<file path="config.mk">
export PLATFORM = ihp-sg13g2
export DESIGN_NAME = divider_mode_ctrl
export DESIGN_NICKNAME = d
export VERILOG_FILES = /design/src/rtl/divider_mode_ctrl.sv
export SDC_FILE = /design/constraint.sdc
export NUM_CORES = 1
export LEC_CHECK = 0
export ABC_CLOCK_PERIOD_IN_PS = 2100
export BUFFER_PORTS_ARGS = -buffer_cell sg13g2_buf_4
export CAP_MARGIN = 20
export CORE_MARGIN = 17
export CORE_UTILIZATION = 60
export DETAILED_ROUTE_END_ITERATION = 8
export PLACE_DENSITY = 0.82
export SLEW_MARGIN = 20
export SYNTH_ARGS = -nofsm -noshare
export SYNTH_HDL_FRONTEND = slang
export SYNTH_SLANG_ARGS = --single-unit
</file>
<file path="constraint.sdc">
create_clock -name clk -period 2.1 [get_ports clk]
set_input_delay 0.315 -clock clk [delete_from_list [all_inputs] [get_ports clk]]
set_output_delay 0.315 -clock clk [all_outputs]
set_load 0.02 [all_outputs]
</file>
<file path="src/rtl/divider_mode_ctrl.sv">
// divider_mode_ctrl: push-button mode controller for the board clock divider.
// Four raw buttons are synchronized, debounced and edge-detected. Simultaneous
// presses resolve to the lowest button index. The winning request is latched
// and committed only on the wrap of a free-running 4-bit counter, so the LED
// never shows a runt pulse or a truncated phase. led and div_tick are
// registered outputs computed from next-state values.
module divider_mode_ctrl #(
  parameter int DB_CYCLES = 16
) (
  input  logic       clk,
  input  logic       rst_n,
  input  logic       swbtn_1,
  input  logic       swbtn_2,
  input  logic       swbtn_3,
  input  logic       swbtn_4,
  output logic       led,
  output logic [1:0] mode,
  output logic       pending,
  output logic       div_tick
);

  // Last debounce count value before a level change is accepted.
  localparam logic [7:0] DB_LAST = 8'(DB_CYCLES - 1);

  // Button vector, bit 0 = swbtn_1 (highest priority).
  logic [3:0] btn_raw;
  assign btn_raw = {swbtn_4, swbtn_3, swbtn_2, swbtn_1};

  // Synchronizer, debounce and edge-detect state.
  logic [3:0] sync_q1;
  logic [3:0] sync_q2;
  logic [3:0] db_level;
  logic [3:0] db_level_next;
  logic [3:0] db_level_d;
  logic [3:0] press;
  logic [7:0] db_cnt      [4];
  logic [7:0] db_cnt_next [4];

  // Arbitration result.
  logic       ev_valid;
  logic [1:0] ev_mode;

  // Divider and commit state.
  logic [3:0] cnt;
  logic [1:0] pend_mode;
  logic [3:0] cnt_next;
  logic [1:0] mode_next;
  logic [1:0] pend_mode_next;
  logic       pending_next;
  logic       wrap;
  logic       commit;
  logic       led_next;
  logic       div_tick_next;

  // Two-flop synchronizer for each raw button.
  always_ff @(posedge clk) begin
    if (!rst_n) begin
      sync_q1 <= '0;
      sync_q2 <= '0;
    end else begin
      sync_q1 <= btn_raw;
      sync_q2 <= sync_q1;
    end
  end

  // Debounce next state: count consecutive differing samples, accept the new
  // level once the count has reached DB_LAST and the sample still differs.
  always_comb begin
    for (int i = 0; i < 4; i++) begin
      db_cnt_next[i]   = db_cnt[i];
      db_level_next[i] = db_level[i];
      if (sync_q2[i] == db_level[i]) begin
        db_cnt_next[i] = '0;
      end else if (db_cnt[i] == DB_LAST) begin
        db_level_next[i] = sync_q2[i];
        db_cnt_next[i]   = '0;
      end else begin
        db_cnt_next[i] = db_cnt[i] + 8'd1;
      end
    end
  end

  // Debounce counters and debounced levels.
  always_ff @(posedge clk) begin
    if (!rst_n) begin
      db_level <= '0;
      for (int i = 0; i < 4; i++) begin
        db_cnt[i] <= '0;
      end
    end else begin
      db_level <= db_level_next;
      for (int i = 0; i < 4; i++) begin
        db_cnt[i] <= db_cnt_next[i];
      end
    end
  end

  // Registered press pulse on each debounced 0->1 transition only.
  always_ff @(posedge clk) begin
    if (!rst_n) begin
      db_level_d <= '0;
      press      <= '0;
    end else begin
      db_level_d <= db_level;
      press      <= db_level & ~db_level_d;
    end
  end

  // Fixed-priority arbiter: lowest button index wins.
  always_comb begin
    ev_valid = |press;
    ev_mode  = 2'd0;
    if (press[0]) begin
      ev_mode = 2'd0;
    end else if (press[1]) begin
      ev_mode = 2'd1;
    end else if (press[2]) begin
      ev_mode = 2'd2;
    end else if (press[3]) begin
      ev_mode = 2'd3;
    end
  end

  // Next-state for counter, request latch, committed mode and outputs.
  // A commit uses the pend_mode held before this edge; a new event on the
  // same edge re-arms pending with the newer request for the next wrap.
  always_comb begin
    cnt_next       = cnt + 4'd1;
    wrap           = (cnt == 4'hF);
    commit         = pending && wrap;
    mode_next      = mode;
    pend_mode_next = pend_mode;
    pending_next   = pending;
    if (commit) begin
      mode_next    = pend_mode;
      pending_next = 1'b0;
    end
    if (ev_valid) begin
      pend_mode_next = ev_mode;
      pending_next   = 1'b1;
    end
    led_next      = cnt_next[mode_next];
    div_tick_next = led_next && !led;
  end

  // Divider, request latch and registered outputs.
  always_ff @(posedge clk) begin
    if (!rst_n) begin
      cnt       <= '0;
      mode      <= 2'd0;
      pend_mode <= 2'd0;
      pending   <= 1'b0;
      led       <= 1'b0;
      div_tick  <= 1'b0;
    end else begin
      cnt       <= cnt_next;
      mode      <= mode_next;
      pend_mode <= pend_mode_next;
      pending   <= pending_next;
      led       <= led_next;
      div_tick  <= div_tick_next;
    end
  end

endmodule
</file>
==> metrics, run 1 <==
Pleak 153 nW; initial antenna violation count 0; TritonCTS clock tree done; Max Clock Skew 0.00263 ns; Hold WC Path Type primary input to flip-flop; worst endpoint required time 2.29 ns; Crit path largest cell delay 0.25 ns; cell count after synthesis 236; Fill cells 335; final wirelength 5570 µm; largest net degree at the start of global routing 17; Std-Cell Rows 23; Metal4 wire len 115 µm; CTS Buf Count 17; core area 0.00776 mm²; # Post-CTS Setup Buffers 0; Multi-input gate area 0.00168 mm²; Yosys reg bits 63; Inst Count DP 307; nets@finish 332; Slew HR 88.7%; # IOs 11; routed length on Metal3 2150 µm; failing checks max-fanout violations; synthesis warning total 1; worst-path cell chain nand4_1, or2_1, a21o_1, a221oi_1; vias 1,656; register area share after synthesis 64.0%; vias in the first global route 1,747; Crit path arrival time 1.32 ns; vias per inst 5.10; Well Taps 0; Max Cap Violations 0; fin crit period 1.13 ns; Final Hold Vio Count 0; Main synth FF type dfrbpq_1; register area 0.00309 mm²; Final Core Density 74.8%; Worst-path clk slew 0.03 ns; area grow syn2layout 20.4%; GP Congestion 0.471; H-tree depth 4; startpoint types flip-flop; gr usage total 5.80%; Chip Width 124 µm; CP Capture Type flip-flop; RSZ-0062 raised after global routing no; 1st-pass router iterations 4; DRC 0; first-pass GRT wire length 9720 µm; Worst-Skew Late Latency 0.33 ns; status finished with violations; Mean Syn Cell Area 20.4 µm²; Initial Util 62.2%; share of layout cells above drive strength 1 8.92%; WS Path Type flip-flop to flip-flop; die height 124 µm; post-CTS sizing 0; CTS root buffer buf_4; WL Metal2 3310 µm; Clock Tree Buf Depth 2; initial DRC count 59; Die Area 0.0153 mm²; Distinct cells, synth 24; GRT overflow 0; Fmax 884 MHz; max-fanout violation count 1; Slowest cell on crit path nand4_1; Final ANT Viol Nets 0; Top Metal Used Metal4; largest fanout on the critical path 6; Hold-fix buffers, CTS 0; hpwl dp 4100 µm; Post-Syn Area 0.00482 mm²; Min Hold Slack 0.140 ns; Sink Count 63; PwrDens 444 mW/mm²; Non-Filler Instances 325; n_diodes 0; Final Slew Violations 0; setup_tns 0 ns; WL/cell 17.2 µm; worst slew pin tran 0.283 ns; worst vdd ir 4.20 mV; final worst path period share 53.9%; IO buf count 10; setup violators final 0
-- cells by family after synthesis --
group                     after synthesis  share of synthesized area [%]
other                                   1                          0.150
muxes                                   6                           2.33
xor gates and xnor gates               34                           10.2
and+or+nand+nor                       113                           20.0
AOI/OAI and AO/OA                      11                           2.29
DFF                                    63                           64.0
buffers and inverters                   8                           1.05
-- registers in the layout, indices dropped and copies added (netlist names) --
signal and count:
db_level 4, sync_q1 4, led 1, cnt 4, db_cnt 32, sync_q2 4, div_tick 1, press 4
mode 2, pend_mode 2, pending 1, db_level_d 4
-- routing by layer --
metal | global-route usage (%) | up-vias
Metal1 | - | 946
Metal2 | 16.2 | 686
Metal3 | 8.12 | 24
Metal4 | 0 | 0
Metal5 | 0 | -
-- cells in the mapped netlist, types with 4 or more instances --
cell type	instances	share of area, %
inv_1	4	0.45
dfrbpq_1	63	64
nor2b_1	7	1.3
xor2_1	26	7.8
xnor2_1	8	2.4
and4_1	4	1.2
nand3_1	12	2.3
mux2_1	4	1.5
a21oi_1	5	0.94
nand2_1	19	2.9
nor4_1	5	1.1
and2_1	17	3.2
buf_1	4	0.60
nor2_1	37	5.6
nor3_1	4	0.75
nand4_1	5	1.1
-- per-stage QoR --
stage	setup WS (ns)	area (µm²)	total power, mW
floorplan	1.15	5270	1.70
finish	0.969	5810	2.58
CTS	0.950	5810	2.59
detailed placement	0.891	5410	1.71
global route	0.828	5810	2.65
global placement	0.915	5410	1.71
-- cell type report --
| class | instances | share of cell area [%] |
|---|---|---|
| tie | 63 | 7.87 |
| inverter | 4 | 0.375 |
| clock buffer | 17 | 6.75 |
| multi-input combinational | 164 | 28.9 |
| timing repair buffer | 13 | 2.87 |
| sequential | 63 | 53.1 |
| clock inverter | 1 | 0.0937 |
-- cell usage in the layout, fill, tap and decap left out, drive strengths merged --
master and instances:
nor3 4, nor2 37, and4 4, nand2 19
nand4 5, nand2b 2, mux2 6, nor4 5
xor2 26, xnor2 8, a21o 1, and2 17
o21ai 3, or2 1, tiehi 63, buf 30
nor2b 7, nand3 12, dfrbpq 63, a21oi 5
a221oi 1, inv 5, a22oi 1
-- report_power, final --
| group | total [mW] | internal, mW | switching [mW] |
|---|---|---|---|
| Clock | 0.879 | 0.574 | 0.306 |
| Sequential | 1.65 | 1.64 | 0.00825 |
| Combinational | 0.0477 | 0.0181 | 0.0297 |
-- worst paths after layout --
kind | from | to | slack (ns) | depth (start not counted)
min reg2reg | db_level_d[0] | press[0] | 0.23 | 1
min | swbtn_2 | sync_q1[1] | 0.14 | 2
max reg2reg | cnt[0] | div_tick | 0.97 | 4
max | cnt[0] | div_tick | 0.97 | 4
-- critical path: cells and delay by family (launching register included) --
family | cells | cell delay [ns]
AOI/OAI and AO/OA | 2 | 0.29
and+or+nand+nor | 2 | 0.46
DFF | 1 | 0.24
No activity file was read; power rests on OpenSTA's default activity.
==> run 2: changes to the inputs <==
--- a/config.mk
+++ b/config.mk
@@ -5,13 +5,13 @@
 export SDC_FILE = /design/constraint.sdc
 export NUM_CORES = 1
 export LEC_CHECK = 0
-export ABC_CLOCK_PERIOD_IN_PS = 2100
+export ABC_CLOCK_PERIOD_IN_PS = 1200
 export BUFFER_PORTS_ARGS = -buffer_cell sg13g2_buf_4
 export CAP_MARGIN = 20
 export CORE_MARGIN = 17
-export CORE_UTILIZATION = 60
+export CORE_UTILIZATION = 59
 export DETAILED_ROUTE_END_ITERATION = 8
-export PLACE_DENSITY = 0.82
+export PLACE_DENSITY = 0.81
 export SLEW_MARGIN = 20
 export SYNTH_ARGS = -nofsm -noshare
 export SYNTH_HDL_FRONTEND = slang
==> constraint.sdc (replaced) <==
create_clock -name clk -period 1.2 [get_ports clk]
set_input_delay 0.18 -clock clk [delete_from_list [all_inputs] [get_ports clk]]
set_output_delay 0.18 -clock clk [all_outputs]
set_load 0.02 [all_outputs]
==> metrics, run 2 (synthesis gave the netlist of run 1 again) <==
status finished with violations; failing checks max-fanout violations; Final Core Density 75.4%; Clock Tree Buf Depth 2; Multi-input gate area 0.00168 mm²; Worst-path clk slew 0.03 ns; vias in the first global route 1,772; Final Slew Violations 0; WS Path Type flip-flop to flip-flop; nets@finish 337; RSZ-0062 raised after global routing no; Pleak 154 nW; setup violators final 0; WL/cell 17.6 µm; area grow syn2layout 21.9%; Worst-Skew Late Latency 0.32 ns; 1st-pass router iterations 4; design area 0.00588 mm²; Die Area 0.0155 mm²; worst slew pin tran 0.301 ns; Crit path arrival time 1.24 ns; Max Clock Skew 0.00222 ns; Chip Width 124 µm; worst endpoint required time 1.38 ns; n_diodes 0; initial antenna violation count 0; placed cell area 0.00542 mm²; TritonCTS clock tree done; Initial Util 61.8%; Non-Filler Instances 330; core area 0.00780 mm²; DRC 0; Fill cells 331; setup_tns 0 ns; initial DRC count 110; die height 124 µm; Well Taps 0; post-route worst setup slack 0.140 ns; CTS root buffer buf_4; vias per inst 5.06; first-pass GRT wire length 10,100 µm; Inst Count DP 308; commonest non-fill, non-tap cells in the layout dfrbpq_1, tiehi, nor2_1; vias 1,669; Min Hold Slack 0.0349 ns; Slew HR 88.0%; PwrDens 770 mW/mm²; Max Cap Violations 0; # Post-CTS Setup Buffers 0; CP Capture Type flip-flop; final wirelength 5800 µm; largest fanout on the critical path 6; Final Hold Vio Count 0; fin crit period 1.06 ns; H-tree depth 4; Largest register FFs 32; Final ANT Viol Nets 0; Sink Count 63; CTS Buf Count 17; Hold WC Path Type primary input to flip-flop; Place WS 0.156 ns; worst vdd ir 4.72 mV; Fmax 944 MHz; register bank with the most flops db_cnt; # IOs 11; largest net degree at the start of global routing 17; GRT overflow 0; hpwl dp 4070 µm; final worst path period share 88.3%; IO buf count 10; startpoint types flip-flop; max-fanout violation count 1; share of layout cells above drive strength 1 8.79%; Std-Cell Rows 23; gr usage total 5.92%; GP Congestion 0.466; register area 0.00309 mm²; overall power 4.53 mW
[run 2: path summary, 6_finish.rpt]
kind	cells past startpoint	to	slack, ns	start
max	4	div_tick	0.14	cnt[0]
min	2	mode[0]	0.03	rst_n
max reg2reg	4	div_tick	0.14	cnt[0]
min reg2reg	1	press[3]	0.22	db_level_d[3]
[run 2: layout make-up]
cell class | instances | share of cell area (%)
multi-input combinational | 164 | 28.6
tie | 63 | 7.77
clock inverter | 1 | 0.0925
sequential | 63 | 52.5
timing repair buffer | 18 | 4.07
inverter | 4 | 0.370
clock buffer | 17 | 6.66
[run 2: layer usage]
metal / track usage, % / wire length, µm
Metal2: 16.5 / 3470
Metal3: 8.25 / 2240
Metal4: 0 / 87
Metal5: 0 / 0
[run 2: timing repair]
| item | 4_1_cts | 5_1_grt |
|---|---|---|
| hold buffers | 4 | 0 |
| hold endpoints to repair | 4 | 0 |
| resized for setup | 0 | 0 |
[run 2: critical path: stages (launching register included)]
cell and delay (ns):
dfrbpq_1 0.25, nand4_1 0.20, or2_1 0.18, a21o_1 0.14
a221oi_1 0.15
[run 2: where the power goes]
group	switching [mW]	internal, mW	total (mW)
sequential	0.0155	2.87	2.89
clock	0.543	1.00	1.55
combinational	0.0547	0.0391	0.0938
total	0.613	3.92	4.53
==> run 3: changes to the inputs <==
--- a/config.mk
+++ b/config.mk
@@ -8,10 +8,13 @@
 export ABC_CLOCK_PERIOD_IN_PS = 1200
 export BUFFER_PORTS_ARGS = -buffer_cell sg13g2_buf_4
 export CAP_MARGIN = 20
+export CELL_PAD_IN_SITES_DETAIL_PLACEMENT = 1
+export CELL_PAD_IN_SITES_GLOBAL_PLACEMENT = 2
 export CORE_MARGIN = 17
-export CORE_UTILIZATION = 59
+export CORE_UTILIZATION = 43
 export DETAILED_ROUTE_END_ITERATION = 8
-export PLACE_DENSITY = 0.81
+export PLACE_DENSITY_LB_ADDON = 0.1
+export RECOVER_POWER = 25
 export SLEW_MARGIN = 20
 export SYNTH_ARGS = -nofsm -noshare
 export SYNTH_HDL_FRONTEND = slang
==> metrics, run 3 (synthesis gave the netlist of run 1 again) <==
WL/cell 18.2 µm; Slowest cell on crit path and4_1; Inst Count DP 308; Flop pwr share 63.6%; commonest non-fill, non-tap cells in the layout dfrbpq_1, tiehi, nor2_1; Crit path arrival time 1.17 ns; routed length on Metal3 2550 µm; initial DRC count 90; hold endpoint db_level_d[1]; r2r endpoint db_cnt[1][7]; Std-Cell Rows 27; status finished with violations; Well Taps 0; Die Area 0.0196 mm²; share of layout cells above drive strength 1 8.48%; register area 0.00309 mm²; total internal power 3.92 mW; Largest register FFs 32; worst r2r src db_cnt[1][0]; Worst-path clk slew 0.03 ns; Sink Count 63; largest fanout on the critical path 6; register bank with the most flops db_cnt; setup violators final 0; PwrDens 773 mW/mm²; n_diodes 0; CP Capture Type flip-flop; max-fanout violation count 1; vias in the first global route 1,818; worst vdd ir 8.11 mV; Combinational Power Share 2.0%; Final Slew Violations 0; CTS Buf Count 17; Initial Util 44.8%; TritonCTS clock tree done; die height 140 µm; vias per inst 5.01; Net Sw Power 626 µW; sw frac 13.8%; largest net degree at the start of global routing 17; hpwl dp 4280 µm; hold path cells 2; Max Clock Skew 0.00198 ns; Clk pwr share 34.4%; WS Path Type flip-flop to flip-flop; Metal4 wire len 31 µm; GP Congestion 0.465; Hold WC Path Type primary input to flip-flop; worst-path cell chain and4_1, nand4_1, xor2_1, nor2_1; Final Hold Vio Count 0; global routing usage on Metal4 0%; Worst-Skew Late Latency 0.33 ns; Multi-input gate area 0.00168 mm²; worst endpoint required time 1.40 ns; failing checks max-fanout violations; startpoint types flip-flop; Metal2 Track Usage GR 12.2%; setup_tns 0 ns; core area 0.0108 mm²; # Post-CTS Setup Buffers 0; Slew HR 88.4%; Pleak 309 nW; R2R depth 4; GRT overflow 0; post-CTS sizing 0; final worst path period share 80.7%; Place WS 0.232 ns; worst slew pin tran 0.290 ns; Hold Path Origin rst_n; Metal3 Resource Use GR 7.56%; Max Cap Violations 0; Crit path largest cell delay 0.25 ns; Final Core Density 54.5%; CTS root buffer buf_4; WL Metal2 3410 µm; H-tree depth 4; DRC 0; first-pass GRT wire length 10,400 µm; CP top delay family simple AND/OR/NAND/NOR gates; Chip Width 140 µm; vias 1,652; Non-Filler Instances 330; initial antenna violation count 0; Final ANT Viol Nets 0; area grow syn2layout 21.8%; IO buf count 10; post-route worst setup slack 0.231 ns; nets@finish 337; Fmax 1030 MHz; Clock Tree Buf Depth 2; crit path buf inv count 0; final wirelength 6000 µm; R2R Setup Slk 0.23 ns; fin crit period 0.969 ns; RSZ-0062 raised after global routing no; Min Hold Slack 0.0760 ns; GR peak layer Metal2; # IOs 11; Fill cells 669; gr usage total 4.79%; 1st-pass router iterations 4
run 3: changes by cell type in the layout (fill, tap and decap cells not counted):
cell and change:
buf_1 +1, buf_4 -1
run 3: layer usage:
metal	share of wire, %	vias to the layer above
Metal5	0	-
Metal4	0.52	0
Metal3	43	12
Metal2	57	679
Metal1	-	961
run 3: power groups by stage:
stage                     sequential, mW  combinational, mW  clock [mW]
after floorplan                     2.92             0.0517           0
after global placement              2.92             0.0811           0
after detailed placement            2.92             0.0817           0
after CTS                           2.89             0.0899        1.61
after global routing                2.89              0.104        1.70
final                               2.89             0.0902        1.56
run 3: what timing repair did:
action,in CTS,in global routing
hold buffers,4,0
endpoints found under the hold margin,4,0
endpoints found under the setup margin,0,0
run 3: layout make-up:
| type | count | share of cell area, % |
|---|---|---|
| clock buffers | 17 | 6.67 |
| clock inverters | 1 | 0.0926 |
| inverters | 4 | 0.371 |
| multi-input cells | 164 | 28.6 |
| flip-flops and latches | 63 | 52.5 |
| tie cells | 63 | 7.78 |
| repair buffers | 18 | 3.95 |
run 3: how the worst max path moves through the flow:
stage                              end    startpoint  slack [ns]  depth (start not counted)
after floorplan               div_tick        cnt[0]        0.25                          4
after global placement        div_tick        cnt[1]        0.28                          4
after detailed placement  db_cnt[1][7]  db_cnt[1][0]        0.23                          4
after CTS                 db_cnt[1][7]  db_cnt[1][0]        0.21                          4
after global routing      db_cnt[1][7]  db_cnt[1][0]        0.14                          4
final                     db_cnt[1][7]  db_cnt[1][0]        0.23                          4
run 3: through the flow:
stage                     cell area (µm²)  total power [mW]
after CTS                            5880              4.59
after floorplan                      5270              2.97
after global routing                 5880              4.70
after detailed placement             5420              3.00
after global placement               5420              3.00
final                                5880              4.54
